===== src/rtl/cp0_redirect_ctrl.sv =====
// Pipeline redirect sequencer for CP0 exception, interrupt and ERET commits:
// freeze, drain data memory, flush every stage, then hand the new PC to fetch.
module cp0_redirect_ctrl #(
  parameter logic [31:0] EXC_VECTOR = 32'hbfc00380,
  parameter int unsigned DRAIN_MAX  = 16
) (
  input  logic        clk,
  input  logic        resetn,
  input  logic        excep_cmt,
  input  logic        int_cmt,
  input  logic        eret_cmt,
  input  logic [31:0] epc_value,
  input  logic        mem_busy,
  input  logic        fetch_ready,
  output logic        stall_all,
  output logic [3:0]  flush,
  output logic        redirect_valid,
  output logic [31:0] redirect_pc,
  output logic [1:0]  redirect_cause,
  output logic        drain_timeout,
  output logic        event_lost
);

  typedef enum logic [1:0] {
    IDLE     = 2'd0,
    DRAIN    = 2'd1,
    FLUSH    = 2'd2,
    REDIRECT = 2'd3
  } state_t;

  localparam logic [7:0] DRAIN_LAST = 8'(DRAIN_MAX - 1);

  state_t     state;
  logic [7:0] drain_cnt;
  logic       any_cmt;

  assign any_cmt = excep_cmt | int_cmt | eret_cmt;

  // Outputs are registered alongside the state they belong to, so they only
  // ever reflect registered state and never follow an input combinationally.
  always_ff @(posedge clk or negedge resetn) begin
    if (!resetn) begin
      state          <= IDLE;
      drain_cnt      <= 8'd0;
      stall_all      <= 1'b0;
      flush          <= 4'b0000;
      redirect_valid <= 1'b0;
      redirect_pc    <= 32'h0;
      redirect_cause <= 2'b00;
      drain_timeout  <= 1'b0;
      event_lost     <= 1'b0;
    end else begin
      if (state != IDLE && any_cmt) begin
        event_lost <= 1'b1;
      end

      case (state)
        IDLE: begin
          if (any_cmt) begin
            drain_cnt <= 8'd0;
            stall_all <= 1'b1;
            if (excep_cmt) begin
              redirect_cause <= 2'b01;
              redirect_pc    <= EXC_VECTOR;
            end else if (int_cmt) begin
              redirect_cause <= 2'b10;
              redirect_pc    <= EXC_VECTOR;
            end else begin
              redirect_cause <= 2'b11;
              redirect_pc    <= epc_value;
            end
            if (mem_busy) begin
              state <= DRAIN;
            end else begin
              state <= FLUSH;
              flush <= 4'b1111;
            end
          end
        end

        // Counter starts at zero on the first DRAIN cycle, so the timeout
        // fires on the DRAIN_MAX-th cycle spent here.
        DRAIN: begin
          drain_cnt <= drain_cnt + 8'd1;
          if (!mem_busy) begin
            state <= FLUSH;
            flush <= 4'b1111;
          end else if (drain_cnt == DRAIN_LAST) begin
            state         <= FLUSH;
            flush         <= 4'b1111;
            drain_timeout <= 1'b1;
          end
        end

        FLUSH: begin
          state          <= REDIRECT;
          flush          <= 4'b0000;
          redirect_valid <= 1'b1;
        end

        REDIRECT: begin
          if (fetch_ready) begin
            state          <= IDLE;
            stall_all      <= 1'b0;
            redirect_valid <= 1'b0;
            redirect_cause <= 2'b00;
          end
        end

        default: begin
          state          <= IDLE;
          stall_all      <= 1'b0;
          flush          <= 4'b0000;
          redirect_valid <= 1'b0;
          redirect_cause <= 2'b00;
        end
      endcase
    end
  end

endmodule

===== config.mk =====
export PLATFORM = ihp-sg13g2
export DESIGN_NAME = cp0_redirect_ctrl
export DESIGN_NICKNAME = d
export VERILOG_FILES = /design/src/rtl/cp0_redirect_ctrl.sv
export SDC_FILE = /design/constraint.sdc
export NUM_CORES = 1
export LEC_CHECK = 0
export ABC_AREA = 1
export BUFFER_PORTS_ARGS = -buffer_cell sg13g2_buf_2
export CORE_MARGIN = 35
export CORE_UTILIZATION = 51
export CTS_CLUSTER_SIZE = 8
export DETAILED_ROUTE_END_ITERATION = 8
export HOLD_SLACK_MARGIN = 0.03
export PLACE_DENSITY = 0.79
export SLEW_MARGIN = 25
export SYNTH_ARGS = -nofsm -noshare
export SYNTH_HDL_FRONTEND = slang
export SYNTH_SLANG_ARGS = --single-unit

===== constraint.sdc =====
create_clock -name clk -period 1.3 [get_ports clk]
set_clock_uncertainty 0.2 [all_clocks]
set_input_delay 0.26 -clock clk [delete_from_list [all_inputs] [get_ports clk]]
set_output_delay 0.26 -clock clk [all_outputs]
set_load 0.02 [all_outputs]

# After elaboration in Yosys (flattened, before gate mapping)

Index checks and enable logic that the tools add are counted.

Register bits after elaboration: 52
Bits of input ports: 39
Output and inout bits: 42
Logic and storage cells: 57

Add/subtract/negate cells: 1
Equal/unequal tests: 8
Multiplexer cells: 23
Bitwise gates (word level): 2
Reductions and logical operators: 14

Operators with widths:

| cell                                                                  | count |
|---|---|
| 32-bit two-way mux                                                    | 2 |
| 4-bit two-way mux                                                     | 4 |
| 8-bit one-hot mux with 2 select lines                                 | 1 |
| 2-bit two-way mux                                                     | 7 |
| 4-bit one-hot mux with 3 select lines                                 | 1 |
| 3-bit AND reduction                                                   | 3 |
| 8-bit by 1-bit adder with 8-bit output, second input constant         | 1 |
| 8-bit by 4-bit equality test with 1-bit output, second input constant | 1 |
| 8-bit two-way mux                                                     | 1 |
| 2-bit one-hot mux with 4 select lines                                 | 1 |
| 2-bit nonzero test                                                    | 4 |
| 2-bit != test, second input constant                                  | 3 |
| 2-bit AND reduction                                                   | 3 |
| 2-bit equality test, second input constant                            | 2 |
| 1-bit one-hot mux with 2 select lines                                 | 2 |
| 2-bit one-hot mux with 2 select lines                                 | 1 |
| 4-bit AND reduction                                                   | 1 |
| 1-bit two-way mux                                                     | 3 |
| 3-bit != test, second input constant                                  | 1 |
| 3-bit nonzero test                                                    | 1 |
| 2-bit by 1-bit equality test with 1-bit output, second input constant | 1 |
| 2-bit zero test                                                       | 1 |
| 1-bit bitwise OR                                                      | 2 |
| 1-bit logical AND                                                     | 1 |

# Logic depth before layout (Yosys ltp)

Gate-level depths: netlist (run 1).

Word-level depth: 4
Gate-level depth with buffers: 8

# Worst setup path after synthesis (run 1)

Ideal clock, no wire load.

Kind: input port to flip-flop
From: input port excep_cmt
To: register stall_all
Data arrival time: 791 ps
Data required time: 981 ps
Setup slack: 190 ps
Stages: 7
Path buffers: 2
Cells stage by stage: nor2_2 nand2_2 nand2_2 inv_2 buf_4 buf_8 a21o_1

Cells in the longest elaborated chain, start to end: 4

Ends and longest elaborated chain:

| element                              | line | source |
|---|---|---|
| start, declared                      | 9    | `input logic excep_cmt,` |
| 1-bit bitwise OR (2 in a row)        | 37   | `assign any_cmt = excep_cmt \| int_cmt \| eret_cmt;` |
| 2-bit != test (no source line)       | --   |  |
| 3-bit AND reduction (no source line) | --   |  |
| end signal, assigned                 | 45   | `stall_all <= 1'b0;` |
| end signal, assigned                 | 61   | `stall_all <= 1'b1;` |
| end signal, assigned                 | 104  | `stall_all <= 1'b0;` |
| end, declared                        | 15   | `output logic stall_all,` |

No other way between the ends.
A chain may end at the register's enable or synchronous reset.

# Final worst setup path (run 1)

From: register state[1]
To: register redirect_pc[1]

Cells in the longest elaborated chain, start to end: 2

Ends and longest elaborated chain:

| element                              | line | source |
|---|---|---|
| start, declared                      | 33   | `state_t state;` |
| start signal, assigned               | 43   | `state <= IDLE;` |
| start signal, assigned               | 73   | `state <= DRAIN;` |
| start signal, assigned               | 75   | `state <= FLUSH;` |
| 2-bit zero test                      | 57   | `case (state)` |
| 2-bit AND reduction (no source line) | --   |  |
| end signal, assigned                 | 70   | `redirect_pc <= epc_value;` |
| end, declared                        | 18   | `output logic [31:0] redirect_pc,` |

No other way between the ends.

==> results by group, run 1 <==
STA
  • Final setup vio count: 0
  • Final period demand of the worst path: 1.20 ns
  • Final TNS setup: 0 ns
  • Hold Slack: about 0.054 ns
  • Fin crit share: 92.4%
  • Unrepaired setup endpoints after global routing: no
  • Max-slew headroom: 91.3%
  • Fmax: 833 MHz
  • Final hold violations: 0
  • Final Slew Violations: 0
  • Max-fanout violation count: 0
  • Measured slew at the worst slew-check pin: roughly 0.22 ns

Detailed routing
  • Final ANT Viol Nets: 0
  • Routed Metal2 length: approximately 5600 um
  • DRT iter0 DRCs: ~110
  • Pre-Repair DR Iteration Count: 4
  • Vias/cell: 5.35
  • DR WL/cell: 27.1 um
  • DRT Wirelength: 10,500 um
  • Detail Route Metal3 WL: about 4700 um
  • Residual DRC count: 0
  • DR vias: 2,070
  • DR WL Metal4: 183 um

Clocking
  • Clock sink count: 49
  • Worst-Skew Late Latency: 0.23 ns
  • Clock root buffer: buf_4
  • Maximum clock path buffer count: 2
  • H-tree depth: 3
  • TritonCTS clock tree: built
  • CTS clk-pin slew, worst paths: 0.05 ns
  • CTS Buf Count: 9

GRT
  • Remaining Overflow, GRT: 0
  • First-pass GRT wire length: approximately 15,000 um
  • Largest net degree at the start of global routing: 9
  • Vias in the first global route: approximately 2,100
  • GRT Util Overall: 5.35%
  • Number of antenna violations at the first check in global routing: 0

Placed design
  • DP Wirelength: slightly below 8000 um
  • Dpl cell area: 0.00491 mm2
  • Placer Congestion: 0.564
  • PortBufs: 80

Floorplan
  • Initial Util: 54.8%
  • Ports: 81
  • Row Count: 22
  • Area of the core: 0.00738 mm2
  • Die height: 159 um
  • Die ar.: around 0.025 mm2
  • Die Wd: roughly 160 um
  • Tapcells inserted: 0

Run status
  • Status: complete, no violations

Synth
  • Mapped cell area: 0.00405 mm2
  • #FFs+latches synth: 49
  • Avg Cell Area, Syn: 16.7 um2
  • Cell count after synthesis: 243
  • Sequential share of the synthesized area: 59.3%
  • Yosys cell types: 21
  • Syn Nets: 282
  • Synth Warn #: 1

Critical path
  • Crit path DAT: 1.10 ns
  • Setup crit end kind: flip-flop
  • Worst-path fanout max: 8
  • Reg2reg path depth: 7
  • Critical Path Start Type: flip-flop
  • Crit Path Class: flip-flop to flip-flop
  • CP required: 1.20 ns

Power and ir drop
  • Flop pwr share: 55.4%
  • Switching Share: 30.0%
  • PwrDens: a little over 1000 mW/mm2
  • Switching pwr: ~1.7 mW
  • Gate power share: 34.0%
  • Clock Power Share: 10.6%
  • Internal: between 3 and 4 mW
  • LEAKAGE: 163 nW
  • Max VDD drop: 8.73 mV

Final layout
  • Commonest non-fill, non-tap cell in the layout: buf_2
  • Final nets: around 420
  • ANT cells: 0
  • Final Cell Area: 0.00553 mm2
  • Fill cell count: 306
  • Synth-to-Final Area Change: 36.7%
  • Commonest cells after routing, fill and taps aside: buf_2, o21ai_1, inv_1
  • Share of cells above drive strength 1: 29.7%

Worst hold path
  • HP Class: input pin to flip-flop
  • Worst Hold Depth: 3

Job
  • Max Cap Viol: 0
[cells in the mapped netlist, drive strengths merged]
cell / count / area share (%)
nor3: 4 / 1.3
nor2: 11 / 2.3
inv: 48 / 6.8
buf: 13 / 4.1
a21oi: 4 / 1.0
nand2b: 3 / 0.67
o21ai: 55 / 12
nand4: 2 / 0.54
nand3: 27 / 6.1
nor2b: 2 / 0.45
dfrbpq: 49 / 59
a21o: 2 / 0.63
nand2: 23 / 4.5
[metal layers]
layer   up-vias  part of all wire, %  global-route usage [%]
Metal5        -                    0                       0
Metal4        0                  1.7                       0
Metal3       38                   45                    9.07
Metal2      926                   53                    12.7
Metal1     1106                    -                       -
[final timing paths]
| path | slack (ns) | end | from |
|---|---|---|---|
| worst max-delay path | 0.1 | redirect_pc[1] | state[1] |
| worst min register to register | 0.09 | event_lost | event_lost |
| min in group asynchronous | 0.38 | flush[2] | resetn |
| max in group asynchronous | 0.15 | redirect_pc[7] | resetn |
| worst max register to register | 0.1 | redirect_pc[1] | state[1] |
| worst min-delay path | 0.05 | redirect_pc[8] | epc_value[8] |
[critical path: stages, from the launching register on]
cell and delay (ns):
dfrbpq_1 0.23, nor2_2 0.11, nand2_2 0.08, inv_2 0.07, buf_8 0.09, buf_1 0.11, nand3_1 0.11, o21ai_1 0.06
[final cells by class]
cell class,instances,area [um2],share of cell area (%)
clock inverters,7,38.1,0.689
flip-flops and latches,49,2400,43.4
multi-input cells,133,1200,21.8
repair buffers,141,1480,26.8
clock buffers,9,131,2.36
inverters,48,276,4.99
[logic make-up after synthesis]
family / Yosys count / share of synthesized area [%]
AOI/OAI and AO/OA: 61 / 14.0
and+or+nand+nor: 72 / 15.8
buffers and inverters: 61 / 10.9
DFF: 49 / 59.3
[state kept, by name, summed over array words and instances (netlist names)]
signal and count:
redirect_cause 2, state 2, redirect_valid 1, stall_all 1, drain_timeout 1, event_lost 1
drain_cnt 8, redirect_pc 32, flush 1
[timing repair]
action,in CTS,in global routing
hold buffers,23,4
resized for setup,0,1
setup buffers,0,2
setup endpoints to repair,0,5
endpoints found under the hold margin,23,4
[power by group through the flow]
stage / sequential [mW] / clock (mW) / combinational, mW
detailed placement: 3.16 / 0 / 1.88
CTS: 3.13 / 0.614 / 1.93
finish: 3.13 / 0.599 / 1.92
floorplan: 3.44 / 0 / 0.785
global placement: 3.12 / 0 / 1.86
global route: 3.18 / 0.667 / 2.12
[per-stage QoR]
step	util, %	total power [mW]	std cells	setup slack [ns]
after floorplan	-	4.22	243	0.190
after global placement	66.4	4.98	342	0.0325
after detailed placement	66.4	5.04	342	-0.0163
after CTS	73.8	5.68	381	0.0841
after global routing	74.9	5.96	387	0.0189
final	74.9	5.65	387	0.0990
(Power assumes the default switching activity.)
==> inputs of run 2 (changes only) <==
==> constraint.sdc (replaced) <==
create_clock -name clk -period 1.2 [get_ports clk]
set_clock_uncertainty 0.2 [all_clocks]
set_input_delay 0.18 -clock clk [delete_from_list [all_inputs] [get_ports clk]]
set_output_delay 0.18 -clock clk [all_outputs]
set_load 0.02 [all_outputs]
==> results by group, run 2 (synthesis results as in run 1) <==
STA
  • Max-fanout violation count: 0 (unchanged)
  • Final hold violations: 0 (unchanged)
  • Measured slew at the worst slew-check pin: 0.218 ns (was 0.219 ns)
  • Fin crit share: 100% (was 92.4%)
  • Final Slew Violations: 0 (unchanged)
  • Max-slew headroom: 91.3% (about the same)
  • Hold Slack: 0.0391 ns (was 0.0544 ns)
  • Final TNS setup: -0.00523 ns (was 0 ns)
  • Fmax: 830 MHz (was 833 MHz)
  • Final period demand of the worst path: 1.21 ns (was 1.20 ns)
  • Final WS setup: -0.00523 ns (was 0.0990 ns)
  • Unrepaired setup endpoints after global routing: yes (was no)
  • Final setup vio count: 1 (was 0)

Detailed routing
  • Final ANT Viol Nets: 0 (unchanged)
  • DR vias: 2,159 (was 2,070)
  • DR WL Metal4: 517 um (was 183 um)
  • Detail Route Metal3 WL: 4800 um (was 4730 um)
  • Vias/cell: 5.40 (was 5.35)
  • DR WL/cell: 27.3 um (was 27.1 um)
  • Pre-Repair DR Iteration Count: 4 (unchanged)
  • Residual DRC count: 0 (unchanged)
  • Routed Metal2 length: 5590 um (was 5560 um)
  • DRT iter0 DRCs: 121 (was 114)
  • DRT Wirelength: 10,900 um (was 10,500 um)

Clocking
  • H-tree depth: 3 (unchanged)
  • Worst-Skew Late Latency: 0.23 ns (about the same)
  • CTS clk-pin slew, worst paths: 0.05 ns (about the same)
  • TritonCTS clock tree: built (unchanged)
  • Clock root buffer: buf_4 (unchanged)
  • CTS Buf Count: 9 (unchanged)
  • Maximum clock path buffer count: 2 (unchanged)
  • Clock sink count: 49 (unchanged)

Critical path
  • Worst-path fanout max: 3 (was 8)
  • Worst path slowest cell: dfrbpq_1 (unchanged)
  • CP Buf/Inv Count: 1 (was 3)
  • Cells along the critical path: nand3_1, buf_1, nor3_2, nand2_1, o21ai_1, nor2_2 (was nor2_2, nand2_2, inv_2, buf_8, buf_1, nand3_1, o21ai_1)
  • Crit path DAT: 1.12 ns (was 1.10 ns)
  • Critical path's top delay family: simple AND/OR/NAND/NOR gates (unchanged)
  • Setup crit end kind: flip-flop (unchanged)
  • CP required: 1.11 ns (was 1.20 ns)
  • Crit Path Class: flip-flop to flip-flop (unchanged)
  • Critical Path Start Type: flip-flop (unchanged)
  • Crit-path max cell delay: 0.19 ns (was 0.23 ns)

Power and ir drop
  • LEAKAGE: 155 nW (was 163 nW)
  • PwrDens: 1080 mW/mm2 (was 1020 mW/mm2)
  • Max VDD drop: 9.59 mV (was 8.73 mV)
  • Total power draw: 6.24 mW (was 5.65 mW)

Floorplan
  • Row Count: 22 (unchanged)
  • Ports: 81 (unchanged)
  • Die ar.: 0.0253 mm2 (unchanged)
  • Area of the core: 0.00738 mm2 (unchanged)
  • Initial Util: 54.8% (unchanged)
  • Die Wd: 159 um (unchanged)
  • Tapcells inserted: 0 (unchanged)
  • Die height: 159 um (unchanged)

Final layout
  • Commonest non-fill, non-tap cell in the layout: buf_2 (unchanged)
  • Commonest cells after routing, fill and taps aside: buf_2, o21ai_1, inv_1 (unchanged)
  • Final Cell Area: 0.00578 mm2 (was 0.00553 mm2)
  • Final nets: 434 (was 421)
  • Post-route insts no fill: 400 (was 387)
  • Top Registers: redirect_pc x32, drain_cnt x8 (unchanged)
  • Share of cells above drive strength 1: 30.8% (was 29.7%)
  • Finished Core Util: 78.3% (was 74.9%)
  • Number of flip-flops under the largest register name: 32 (unchanged)
  • Biggest register: redirect_pc (unchanged)
  • Synth-to-Final Area Change: 42.8% (was 36.7%)
  • ANT cells: 0 (unchanged)

GRT
  • Vias in the first global route: 2,167 (was 2,117)
  • GRT Util Overall: 5.61% (was 5.35%)
  • Number of antenna violations at the first check in global routing: 0 (unchanged)
  • First-pass GRT wire length: 15,700 um (was 15,100 um)
  • Remaining Overflow, GRT: 0 (unchanged)
  • Largest net degree at the start of global routing: 9 (unchanged)

Placed design
  • Placer Congestion: 0.566 (was 0.564)
  • Dpl cell area: 0.00496 mm2 (was 0.00491 mm2)
  • DP Wirelength: 7880 um (was 7890 um)
  • PortBufs: 80 (unchanged)
  • Place WS: 0.0129 ns (was -0.0163 ns)
  • Placed Cells: 343 (was 342)

Job
  • Max Cap Viol: 0 (unchanged)

Run status
  • Failing checks: negative setup slack
  • Status: complete, but fails checks (was complete, no violations)

Worst hold path
  • HP Class: input pin to flip-flop (unchanged)
-- run 2: changes by cell type in the layout (fill, tap and decap cells not counted), sizes merged --
cell         previous run  this run
buf                   123       126
dlygate4sd3            27        37
-- run 2: final cells by class --
type	count	area, um2
Sequential cell	49	2400
Timing Repair Buffer	154	1720
Fill cell	279	1610
Multi-Input combinational cell	133	1210
Inverter	48	276
Clock buffer	9	131
Clock inverter	7	38.1
-- run 2: worst paths after layout --
path	slack, ns	cells after the start	start	endpoint
max in group asynchronous	0.14	4	resetn	redirect_pc[14]
worst min-delay path	0.04	5	eret_cmt	event_lost
min in group asynchronous	0.36	2	resetn	state[1]
worst min register to register	0.09	1	event_lost	event_lost
worst max-delay path	-0.005	6	drain_cnt[0]	drain_cnt[5]
worst max register to register	-0.005	6	drain_cnt[0]	drain_cnt[5]
-- run 2: timing repair --
| action | in CTS | in global routing |
|---|---|---|
| resized for setup | 0 | 5 |
| endpoints found under the setup margin | 0 | 10 |
| setup buffers | 0 | 4 |
| endpoints found under the hold margin | 42 | 0 |
| hold buffers | 37 | 0 |
-- run 2: routing by layer --
metal / GRT usage (%) / part of all wire, %
Metal5: 0 / 0
Metal4: 0.764 / 4.7
Metal3: 9.30 / 44
Metal2: 12.8 / 51
-- run 2: report_power, final --
part	switching (mW)	internal (mW)	total, mW
logic	1.28	0.906	2.19
registers	0.244	3.16	3.40
clock network	0.357	0.294	0.651
total	1.88	4.36	6.24
-- run 2: worst register-to-register path, delay by kind of cell (launching register included) --
family / cells / stage delay [ns]
buffers and inverters: 1 / 0.11
flip-flops: 1 / 0.19
AO/OA/AOI/OAI: 1 / 0.16
AND/OR/NAND/NOR: 4 / 0.42
